<file path="src/rtl/mem_port_arbiter.sv">
// Arbitrates one memory port between instruction fetch (i_*) and load/store (d_*).
// Data wins ties, a streak counter stops fetch starving, and a watchdog bounds each access.
module mem_port_arbiter #(
  parameter int AW           = 32,
  parameter int DW           = 32,
  parameter int TIMEOUT      = 16,
  parameter int MAX_D_STREAK = 4
) (
  input  logic          clk,
  input  logic          reset,
  input  logic          i_req,
  input  logic [AW-1:0] i_addr,
  output logic          i_ack,
  output logic [DW-1:0] i_rdata,
  input  logic          d_req,
  input  logic          d_we,
  input  logic [AW-1:0] d_addr,
  input  logic [DW-1:0] d_wdata,
  output logic          d_ack,
  output logic [DW-1:0] d_rdata,
  output logic          mem_req,
  output logic          mem_we,
  output logic [AW-1:0] mem_addr,
  output logic [DW-1:0] mem_wdata,
  input  logic [DW-1:0] mem_rdata,
  input  logic          mem_ack,
  output logic          err,
  output logic          busy
);
  localparam int SW = $clog2(MAX_D_STREAK + 1);
  localparam int TW = $clog2(TIMEOUT + 1);

  typedef enum logic [1:0] {IDLE, BUSY, RESP} state_t;

  state_t          state, state_nx;
  logic            gnt_d;
  logic [SW-1:0]   streak;
  logic [TW-1:0]   tcnt;
  logic [DW-1:0]   rdata_q;
  logic            err_q;
  logic            pick_d;
  logic            timeout;
  logic            any_req;

  always_comb begin
    any_req  = i_req | d_req;
    pick_d   = d_req & ~(i_req & (streak == SW'(MAX_D_STREAK)));
    // Last permitted silent cycle: abort instead of counting further.
    timeout  = (tcnt == TW'(TIMEOUT - 1)) & ~mem_ack;
    state_nx = state;
    case (state)
      IDLE:    if (any_req) state_nx = BUSY;
      BUSY:    if (mem_ack || timeout) state_nx = RESP;
      RESP:    state_nx = IDLE;
      default: state_nx = IDLE;
    endcase
  end

  always_ff @(posedge clk or posedge reset) begin
    if (reset) begin
      state     <= IDLE;
      gnt_d     <= 1'b0;
      streak    <= '0;
      tcnt      <= '0;
      rdata_q   <= '0;
      err_q     <= 1'b0;
      mem_req   <= 1'b0;
      mem_we    <= 1'b0;
      mem_addr  <= '0;
      mem_wdata <= '0;
    end else begin
      state <= state_nx;
      case (state)
        IDLE: if (any_req) begin
          gnt_d     <= pick_d;
          mem_req   <= 1'b1;
          mem_we    <= pick_d & d_we;
          mem_addr  <= pick_d ? d_addr : i_addr;
          mem_wdata <= pick_d ? d_wdata : '0;
          tcnt      <= '0;
          // Streak only grows while fetch is actually being passed over.
          if (pick_d && i_req) begin
            if (streak != SW'(MAX_D_STREAK)) streak <= streak + SW'(1);
          end else begin
            streak <= '0;
          end
        end
        BUSY: begin
          if (mem_ack) begin
            mem_req <= 1'b0;
            rdata_q <= mem_we ? '0 : mem_rdata;
            err_q   <= 1'b0;
          end else if (timeout) begin
            mem_req <= 1'b0;
            rdata_q <= '0;
            err_q   <= 1'b1;
          end else begin
            tcnt <= tcnt + TW'(1);
          end
        end
        default: ;
      endcase
    end
  end

  always_comb begin
    busy    = (state != IDLE);
    i_ack   = (state == RESP) & ~gnt_d;
    d_ack   = (state == RESP) &  gnt_d;
    err     = (state == RESP) &  err_q;
    i_rdata = i_ack ? rdata_q : '0;
    d_rdata = d_ack ? rdata_q : '0;
  end
endmodule

</file>
<file path="config.mk">
export PLATFORM = ihp-sg13g2
export DESIGN_NAME = mem_port_arbiter
export DESIGN_NICKNAME = d
export VERILOG_FILES = /design/src/rtl/mem_port_arbiter.sv
export SDC_FILE = /design/constraint.sdc
export NUM_CORES = 1
export LEC_CHECK = 0
export BUFFER_PORTS_ARGS = -buffer_cell sg13g2_buf_2
export CAP_MARGIN = 15
export CORE_MARGIN = 24
export CORE_UTILIZATION = 40
export DETAILED_ROUTE_END_ITERATION = 6
export PLACE_DENSITY = 0.69
export REMOVE_ABC_BUFFERS = 1
export SYNTH_ARGS = -nofsm -noshare
export SYNTH_HDL_FRONTEND = slang
export SYNTH_SLANG_ARGS = --single-unit
</file>
<file path="constraint.sdc">
create_clock -name clk -period 2.99 [get_ports clk]
set_input_delay 0.598 -clock clk [delete_from_list [all_inputs] [get_ports clk]]
set_output_delay 0.598 -clock clk [all_outputs]
set_load 0.01 [all_outputs]
</file>
==> results.yml, run 1 <==
synthesis:
  ys_warn_count: 1
  syn_avg_cell_area_um2: 19.32
  synth_cell_types: 26
  yosysTopAreaCell: "dfrbpq_1"
  syn_area_mm2: 0.009740
  ys_seq_area_share_pct: 55.33
  synthCells: 504
  ys_ff_latch: 110
  synth_top_area_share_pct: 55.33
  synth.area.top_cells: "dfrbpq_1, mux2_1, and2_1"
critical_path:
  reg2regPathDepth: 6
  crit_path_top_delay_cell: "dfrbpq_1"
  worstPathRequired_ns: 2.39
  startpoint: "state[1]"
  r2r_end: "mem_addr[3]"
  cpPeakStageDelay_ns: 0.21
  r2r_slack_ns: 1.53
  worstSetupPathType: "reg -> out"
  crit_end: "i_rdata[3]"
  worstPathArrival_ns: 1.56
  start_kind: "flip-flop"
  reg2reg_from: "streak[0]"
  cp_max_fo: 8
  crit_top_cell: "buf_1"
  path_cells: "nor2b_1 -> nor2b_1 -> buf_1 -> buf_1 -> buf_1 -> and2_1 -> buf_2"
  crit_path_end_kind: "output pin"
die:
  taps: 0
  start_util_pct: 41.29
  die_h_um: 204.0
  fp.dieArea_mm2: 0.04163
  die_w_um: 204.0
  coreArea_mm2: 0.02359
  io_pins: 268
  fp-row-count: 40
cells_and_area:
  diodes: 0
  fin_cells: 813
  drive_gt1_share_pct: 35.79
  nets: 947
  area_delta_synth_final_pct: 31.04
  n_fill_cell: 1306
drt:
  drcViolationCount: 0
  vias: 4446
  via_per_inst: 5.469
  dr_wl_metal3_mm: 10.42
  metal4WireLength_um: 460
  ant_nets: 0
  routedWlPerCell_um: 30.48
  wl_metal2_mm: 13.90
  top_layer_used: "Metal4"
  routed_wl_mm: 24.78
  firstDrtPassIters: 4
  drt-initial-drc-count: 203
sta:
  final.period_utilization_pct: 72.22
  finalSetupTns_ns: 0
  finalMaxSlewViolations: 0
  hold_violations: 0
  slew_headroom_pct: 84.83
  rsz0062_at_grt: "no"
  setup_viol: 0
  fmax_mhz: 463.1
  fin_skew_ns: 0.003164
  worst-slew-pin-transition_ns: 0.3803
  drv_fanout: 1
  fin_crit_ns: 2.159
pwr:
  fin_total_pwr_mw: 6.014
  seq_power_share_pct: 54.2
  p_int_mw: 4.574
  clkPwrFrac_pct: 20.1
  leakage_nw: 767.3
  pwr_density_cell_mw_per_mm2: 471.2
  power.switching_mw: 1.440
  comb_power_share_pct: 25.7
  ir_drop_v: 0.006140
  swShare_pct: 23.94
cts:
  clock_latency_ns: 0.30
  cts_root_buf: "buf_8"
  cts_made_buffers: 17
  cts_setup_buffers: 0
  htree_num_levels: 4
  clkTransAtPathRegs_ns: 0.03
  post_cts_resize_count: 0
  cts_tree: "built"
  postCtsHoldBufs: 0
  cts_buffer_depth: 2
  clock_sinks: 110
placement:
  post-place-cells: 794
  globalplace.congestion: 0.6105
  dp_hpwl_mm: 21.04
  port_buffers: 267
status:
  status: "finished with violations"
  violations: "max-fanout violations"
global_routing:
  grt_first_pass_wirelength_mm: 36.26
  antenna_found_initial: 0
  gr-total-overflow: 0
  grtUsageTotal_pct: 7.839
  first_global_vias: 4739
  grt_max_degree: 17
worst_hold_path:
  min_path_type: "reg -> reg"
flow_run:
  drv_cap: 0
-- stage by stage --
stage               worst slack, ns  hold WS [ns]  instance area (um^2)  util [%]
CTS                          0.7986        0.2859                 12760     54.11
finish                       0.8306        0.2813                 12760     54.11
global route                 0.6356        0.2915                 12760     54.11
global placement              1.084        0.2716                 12000     50.88
detailed placement            1.037        0.2772                 12000     50.88
floorplan                   -0.4174        0.2602                  9155         -
-- power by group through the flow --
stage | Clock (mW) | Sequential, mW | Combinational (mW)
floorplan | 0 | 3.30 | 0.860
global placement | 0 | 3.26 | 1.54
detailed placement | 0 | 3.28 | 1.57
CTS | 1.23 | 3.26 | 1.58
global route | 1.27 | 3.32 | 1.70
finish | 1.21 | 3.26 | 1.55
-- state kept, by name (all words and copies together) (netlist names) --
signal,flops
gnt_d,1
state,2
rdata_q,32
mem_req,1
tcnt,5
mem_wdata,32
streak,3
mem_we,1
err_q,1
mem_addr,32
-- cell usage in the layout (no fill, tap or decap) --
| master | instances |
|---|---|
| or3_1 | 1 |
| nand2_1 | 42 |
| nor2b_1 | 5 |
| nor2_1 | 3 |
| a21o_1 | 32 |
| mux2_1 | 62 |
| o21ai_1 | 47 |
| inv_1 | 43 |
| buf_1 | 56 |
| buf_8 | 1 |
| or2_1 | 1 |
| a22oi_1 | 1 |
| nand2b_1 | 3 |
| mux2_2 | 3 |
| a21oi_1 | 4 |
| nand2b_2 | 2 |
| nand3_1 | 3 |
| and2_1 | 101 |
| nor3_1 | 4 |
| and3_1 | 1 |
| dfrbpq_1 | 110 |
| buf_2 | 269 |
| nand3b_1 | 2 |
| nand4_1 | 1 |
| buf_16 | 16 |
-- metal layers --
layer   up-vias  global-route usage, %
Metal1     2340                      -
Metal2     2047                  20.52
Metal3       59                  11.79
Metal4        0                      0
Metal5        -                      0
-- synthesized netlist by cell type --
master / n
buf_4: 6
and3_1: 1
nand4_1: 1
nand3_1: 3
and2_1: 101
or3_1: 1
dfrbpq_1: 110
mux2_1: 62
nor2b_1: 5
nand2b_2: 2
a21o_1: 32
o21ai_1: 47
inv_1: 41
or2_1: 1
nand3b_1: 2
buf_8: 9
nor3_1: 4
mux2_2: 3
buf_2: 14
buf_1: 3
buf_16: 3
nor2_1: 3
nand2b_1: 3
a22oi_1: 1
nand2_1: 42
a21oi_1: 4
-- kinds of logic after synthesis --
| group | count (synthesis) | synth area share, % |
|---|---|---|
| simple gates | 169 | 15.18 |
| mux | 65 | 12.16 |
| compound gates | 84 | 9.035 |
| flops | 110 | 55.33 |
| buf+inv | 76 | 8.290 |
-- area by class of cell --
| class | instances | area (um^2) | share of cell area [%] |
|---|---|---|---|
| clock buffers | 17 | 749.3 | 5.871 |
| flip-flops and latches | 110 | 5389 | 42.22 |
| clock inverters | 2 | 10.89 | 0.08530 |
| multi-input cells | 318 | 3544 | 27.77 |
| repair buffers | 325 | 2847 | 22.31 |
| inverters | 41 | 223.2 | 1.749 |
-- worst min-delay path by stage --
stage	from	to	cells past startpoint	slack [ns]
after CTS	mem_wdata[28]	mem_wdata[28]	2	0.29
after floorplan	err_q	err_q	2	0.26
after global placement	mem_wdata[0]	mem_wdata[0]	2	0.27
after detailed placement	mem_wdata[28]	mem_wdata[28]	2	0.28
after global routing	mem_wdata[27]	mem_wdata[27]	2	0.29
final	mem_wdata[28]	mem_wdata[28]	2	0.28
-- worst max-delay path, delay by kind of cell (launching register included) --
| family | cells | cell delay, ns |
|---|---|---|
| flops | 1 | 0.21 |
| simple gates | 3 | 0.46 |
| buf+inv | 4 | 0.60 |
Note: power is estimated with default switching activity, not from simulation.
==> inputs of run 2 (changes only) <==
==> constraint.sdc (replaced) <==
create_clock -name clk -period 2.1 [get_ports clk]
set_input_delay 0.42 -clock clk [delete_from_list [all_inputs] [get_ports clk]]
set_output_delay 0.42 -clock clk [all_outputs]
set_load 0.01 [all_outputs]
==> results.yml, run 2 (synthesis results as in run 1) <==
status:
  status: "finished with violations"
  violations: "max-fanout violations"
die:
  fp-row-count: 40
  coreArea_mm2: 0.02359
  taps: 0
  die_h_um: 204.0
  start_util_pct: 41.29
  die_w_um: 204.0
  fp.dieArea_mm2: 0.04163
  io_pins: 268
cts:
  clock_latency_ns: 0.29
  cts_tree: "built"
  postCtsHoldBufs: 0
  clkTransAtPathRegs_ns: 0.03
  cts_root_buf: "buf_8"
  cts_buffer_depth: 2
  cts_made_buffers: 17
  htree_num_levels: 4
  cts_setup_buffers: 0
  post_cts_resize_count: 0
  clock_sinks: 110
critical_path:
  worstPathRequired_ns: 1.68
  cp_max_fo: 8
  crit_path_end_kind: "output pin"
  start_kind: "flip-flop"
  worstPathArrival_ns: 1.45
  worstSetupPathType: "reg -> out"
sta:
  fin_crit_ns: 1.870
  worst-slew-pin-transition_ns: 0.5198
  rsz0062_at_grt: "no"
  final.period_utilization_pct: 89.07
  drv_fanout: 1
  slew_headroom_pct: 79.27
  finalMaxSlewViolations: 0
  hold_violations: 0
  fmax_mhz: 534.7
  fin_skew_ns: 0.003686
  setup_ws_ns: 0.2296
  setup_viol: 0
cells_and_area:
  diodes: 0
  nets: 961
  area_delta_synth_final_pct: 32.99
  mostFrequentLayoutCell: "buf_2"
  mostFrequentLayoutCells: "buf_2, dfrbpq_1, and2_1, mux2_1, buf_1"
  fin_cells: 827
  final_area_mm2: 0.01295
  multi_input_area_mm2: 0.003544
  drive_gt1_share_pct: 36.88
  reg_top3: "mem_addr (32), mem_wdata (32), rdata_q (32)"
  n_fill_cell: 1313
  seq_area_mm2: 0.005389
drt:
  drcViolationCount: 0
  routedWlPerCell_um: 30.25
  wl_metal2_mm: 13.82
  dr_wl_metal3_mm: 10.83
  via_per_inst: 5.515
  ant_nets: 0
  drt-initial-drc-count: 167
  routed_wl_mm: 25.01
  firstDrtPassIters: 4
  vias: 4561
  metal4WireLength_um: 369
  top_layer_used: "Metal4"
global_routing:
  grtUsageTotal_pct: 7.851
  grt_max_degree: 17
  gr-total-overflow: 0
  first_global_vias: 4843
  grt_first_pass_wirelength_mm: 36.76
  antenna_found_initial: 0
placement:
  port_buffers: 267
  globalplace.congestion: 0.6138
  post-place-cells: 808
  dp_hpwl_mm: 21.21
  dp_slack_ns: 0.4738
  place_area_mm2: 0.01219
pwr:
  comb_power_share_pct: 26.6
  leakage_nw: 756.9
  pwr_density_cell_mw_per_mm2: 668.0
  power.switching_mw: 2.066
  ir_drop_v: 0.01818
  seq_power_share_pct: 53.6
  swShare_pct: 23.88
  clkPwrFrac_pct: 19.8
  p_int_mw: 6.586
flow_run:
  drv_cap: 0
worst_hold_path:
  min_path_type: "reg -> reg"
-- run 2: changes by cell type in the layout (fill, tap and decap cells not counted) --
cell,change
buf_8,+4
buf_2,+9
buf_4,+1
-- run 2: power groups by stage --
stage | combinational, mW | sequential (mW) | clock, mW
after floorplan | 1.22 | 4.70 | 0
after global placement | 2.27 | 4.64 | 0
after detailed placement | 2.32 | 4.67 | 0
after CTS | 2.34 | 4.65 | 1.76
after global routing | 2.53 | 4.72 | 1.83
final | 2.30 | 4.64 | 1.72
-- run 2: per-layer routing --
metal   track usage [%]  vias up
Metal1                -     2374
Metal2            20.17     2129
Metal3            12.10       58
Metal5                0        -
Metal4                0        0
-- run 2: final timing paths --
path / from / to / slack (ns) / depth (start not counted)
min: err_q / err_q / 0.28 / 2
max in group asynchronous: reset / rdata_q[12] / 1.10 / 4
min reg2reg: err_q / err_q / 0.28 / 2
max: state[1] / i_rdata[17] / 0.23 / 5
min in group asynchronous: reset / mem_addr[13] / 0.53 / 2
max reg2reg: streak[0] / mem_wdata[12] / 0.74 / 7
-- run 2: worst max-delay path: stages (launching register included) --
cell and delay (ns):
dfrbpq_1 0.21, nor2b_1 0.15, nor2b_1 0.36, buf_1 0.23, and2_1 0.12, buf_2 0.09
-- run 2: final cells by class --
cell class,count,area share (%)
Clock buffer,17,5.785
Clock inverter,2,0.08405
Inverter,41,1.723
Multi-Input combinational cell,318,27.36
Sequential cell,110,41.60
Timing Repair Buffer,339,23.45
-- run 2: per-stage QoR --
step	setup TNS (ns)	total power [mW]	hold WS (ns)	util [%]
2_1_floorplan	-111.12	5.923	0.2602	-
3_3_place_gp	0	6.909	0.2706	51.66
3_5_place_dp	0	6.994	0.2746	51.69
4_1_cts	0	8.744	0.2813	54.92
5_1_grt	0	9.078	0.2813	54.92
6_report	0	8.653	0.2818	54.92
==> inputs of run 3 (changes only) <==
--- a/config.mk
+++ b/config.mk
@@ -7,10 +7,12 @@
 export LEC_CHECK = 0
 export BUFFER_PORTS_ARGS = -buffer_cell sg13g2_buf_2
 export CAP_MARGIN = 15
+export CELL_PAD_IN_SITES_DETAIL_PLACEMENT = 1
+export CELL_PAD_IN_SITES_GLOBAL_PLACEMENT = 2
 export CORE_MARGIN = 24
-export CORE_UTILIZATION = 40
+export CORE_UTILIZATION = 31
 export DETAILED_ROUTE_END_ITERATION = 6
-export PLACE_DENSITY = 0.69
+export PLACE_DENSITY_LB_ADDON = 0.1
 export REMOVE_ABC_BUFFERS = 1
 export SYNTH_ARGS = -nofsm -noshare
 export SYNTH_HDL_FRONTEND = slang
==> results.yml, run 3 (synthesis results as in run 1) <==
status:
  status: "finished with violations"
  violations: "max-fanout violations"
sta:
  fin_crit_ns: 1.909
  worst-slew-pin-transition_ns: 0.3831
  fin_skew_ns: 0.002322
  slew_headroom_pct: 84.72
  finalMaxSlewViolations: 0
  setup_viol: 0
  drv_fanout: 1
  rsz0062_at_grt: "no"
  hold_violations: 0
  fin_hold_ws_ns: 0.2795
  fmax_mhz: 523.8
  final.period_utilization_pct: 90.91
cts:
  cts_tree: "built"
  clkTransAtPathRegs_ns: 0.03
  htree_num_levels: 4
  cts_buffer_depth: 2
  clock_latency_ns: 0.30
  post_cts_resize_count: 0
  cts_made_buffers: 17
  postCtsHoldBufs: 0
  cts_setup_buffers: 0
  clock_sinks: 110
  cts_root_buf: "buf_8"
pwr:
  comb_power_share_pct: 25.9
  ir_drop_v: 0.009214
  seq_power_share_pct: 54.0
  p_int_mw: 6.524
  pwr_density_cell_mw_per_mm2: 672.0
  power.switching_mw: 2.092
  leakage_nw: 1139
  swShare_pct: 24.27
  clkPwrFrac_pct: 20.1
cells_and_area:
  mostFrequentLayoutCells: "buf_2, dfrbpq_1, and2_1, buf_1, mux2_1"
  mostFrequentLayoutCell: "buf_2"
  fin_cells: 821
  nets: 955
  drive_gt1_share_pct: 35.57
  n_fill_cell: 2142
  diodes: 0
  area_delta_synth_final_pct: 31.65
  reg_top3: "mem_addr (32), mem_wdata (32), rdata_q (32)"
critical_path:
  reg2regPathDepth: 6
  worstPathRequired_ns: 1.68
  cp_max_fo: 8
  worstPathArrival_ns: 1.49
  start_kind: "flip-flop"
  worstSetupPathType: "reg -> out"
  crit_path_end_kind: "output pin"
worst_hold_path:
  min_path_type: "reg -> reg"
  hold-path-cell-count: 2
die:
  die_w_um: 225.3
  start_util_pct: 31.62
  io_pins: 268
  fp.dieArea_mm2: 0.05074
  die_h_um: 225.3
  fp-row-count: 46
  coreArea_mm2: 0.03080
  taps: 0
placement:
  dp_hpwl_mm: 23.66
  globalplace.congestion: 0.6109
  port_buffers: 267
  post-place-cells: 802
drt:
  routedWlPerCell_um: 33.62
  ant_nets: 0
  drt-initial-drc-count: 150
  via_per_inst: 5.442
  firstDrtPassIters: 4
  drcViolationCount: 0
  routed_wl_mm: 27.60
  vias: 4468
global_routing:
  top_usage_layer: "Metal2"
  gr-total-overflow: 0
  antenna_found_initial: 0
  first_global_vias: 4989
  metal3_usage_pct: 12.04
  grtUsageTotal_pct: 7.148
  grt_max_degree: 17
  use_metal4_pct: 0
  metal2_usage_pct: 17.04
  grt_first_pass_wirelength_mm: 39.59
flow_run:
  drv_cap: 0
[run 3: area by class of cell]
type / count / area [um^2] / share of cell area (%)
Inverter: 41 / 223.2 / 1.740
Timing Repair Buffer: 333 / 2907 / 22.67
Clock buffer: 17 / 749.3 / 5.844
Clock inverter: 2 / 10.89 / 0.08490
Sequential cell: 110 / 5389 / 42.03
Multi-Input combinational cell: 318 / 3544 / 27.64
[run 3: stage by stage]
step	area (um^2)	utilization (%)	total power, mW	setup WS (ns)	TNS, ns
final	12820	41.63	8.617	0.1909	0
after global routing	12820	41.63	9.071	0.009783	0
after CTS	12820	41.63	8.739	0.1463	0
after detailed placement	12060	39.17	6.983	0.4484	0
after global placement	12060	39.17	6.910	0.5024	0
after floorplan	9155	-	5.923	-1.129	-111.12
[run 3: final timing paths]
check,start,to,slack (ns)
setup / recovery,state[1],i_rdata[7],0.19
hold / removal,mem_wdata[16],mem_wdata[16],0.28
setup reg to reg,streak[0],mem_addr[12],0.67
hold reg to reg,mem_wdata[16],mem_wdata[16],0.28
max in group asynchronous,reset,mem_wdata[5],1.09
min in group asynchronous,reset,streak[0],0.46
[run 3: power by group through the flow]
stage	registers, mW	clock network, mW	logic (mW)
after floorplan	4.70	0	1.22
after global placement	4.68	0	2.23
after detailed placement	4.69	0	2.29
after CTS	4.68	1.77	2.29
after global routing	4.75	1.84	2.47
final	4.65	1.73	2.23
[run 3: worst max-delay path, cell delays in order (launching register included)]
cell	delay (ns)
dfrbpq_1	0.21
nor2b_1	0.15
nor2b_1	0.37
buf_1	0.24
and2_1	0.13
buf_2	0.09
[run 3: metal layers]
layer	vias to the layer above	wire, um	part of all wire (%)
Metal4	0	79	0.29
Metal2	2084	14690	53
Metal3	22	12830	46
Metal5	-	0	0
Metal1	2362	-	-
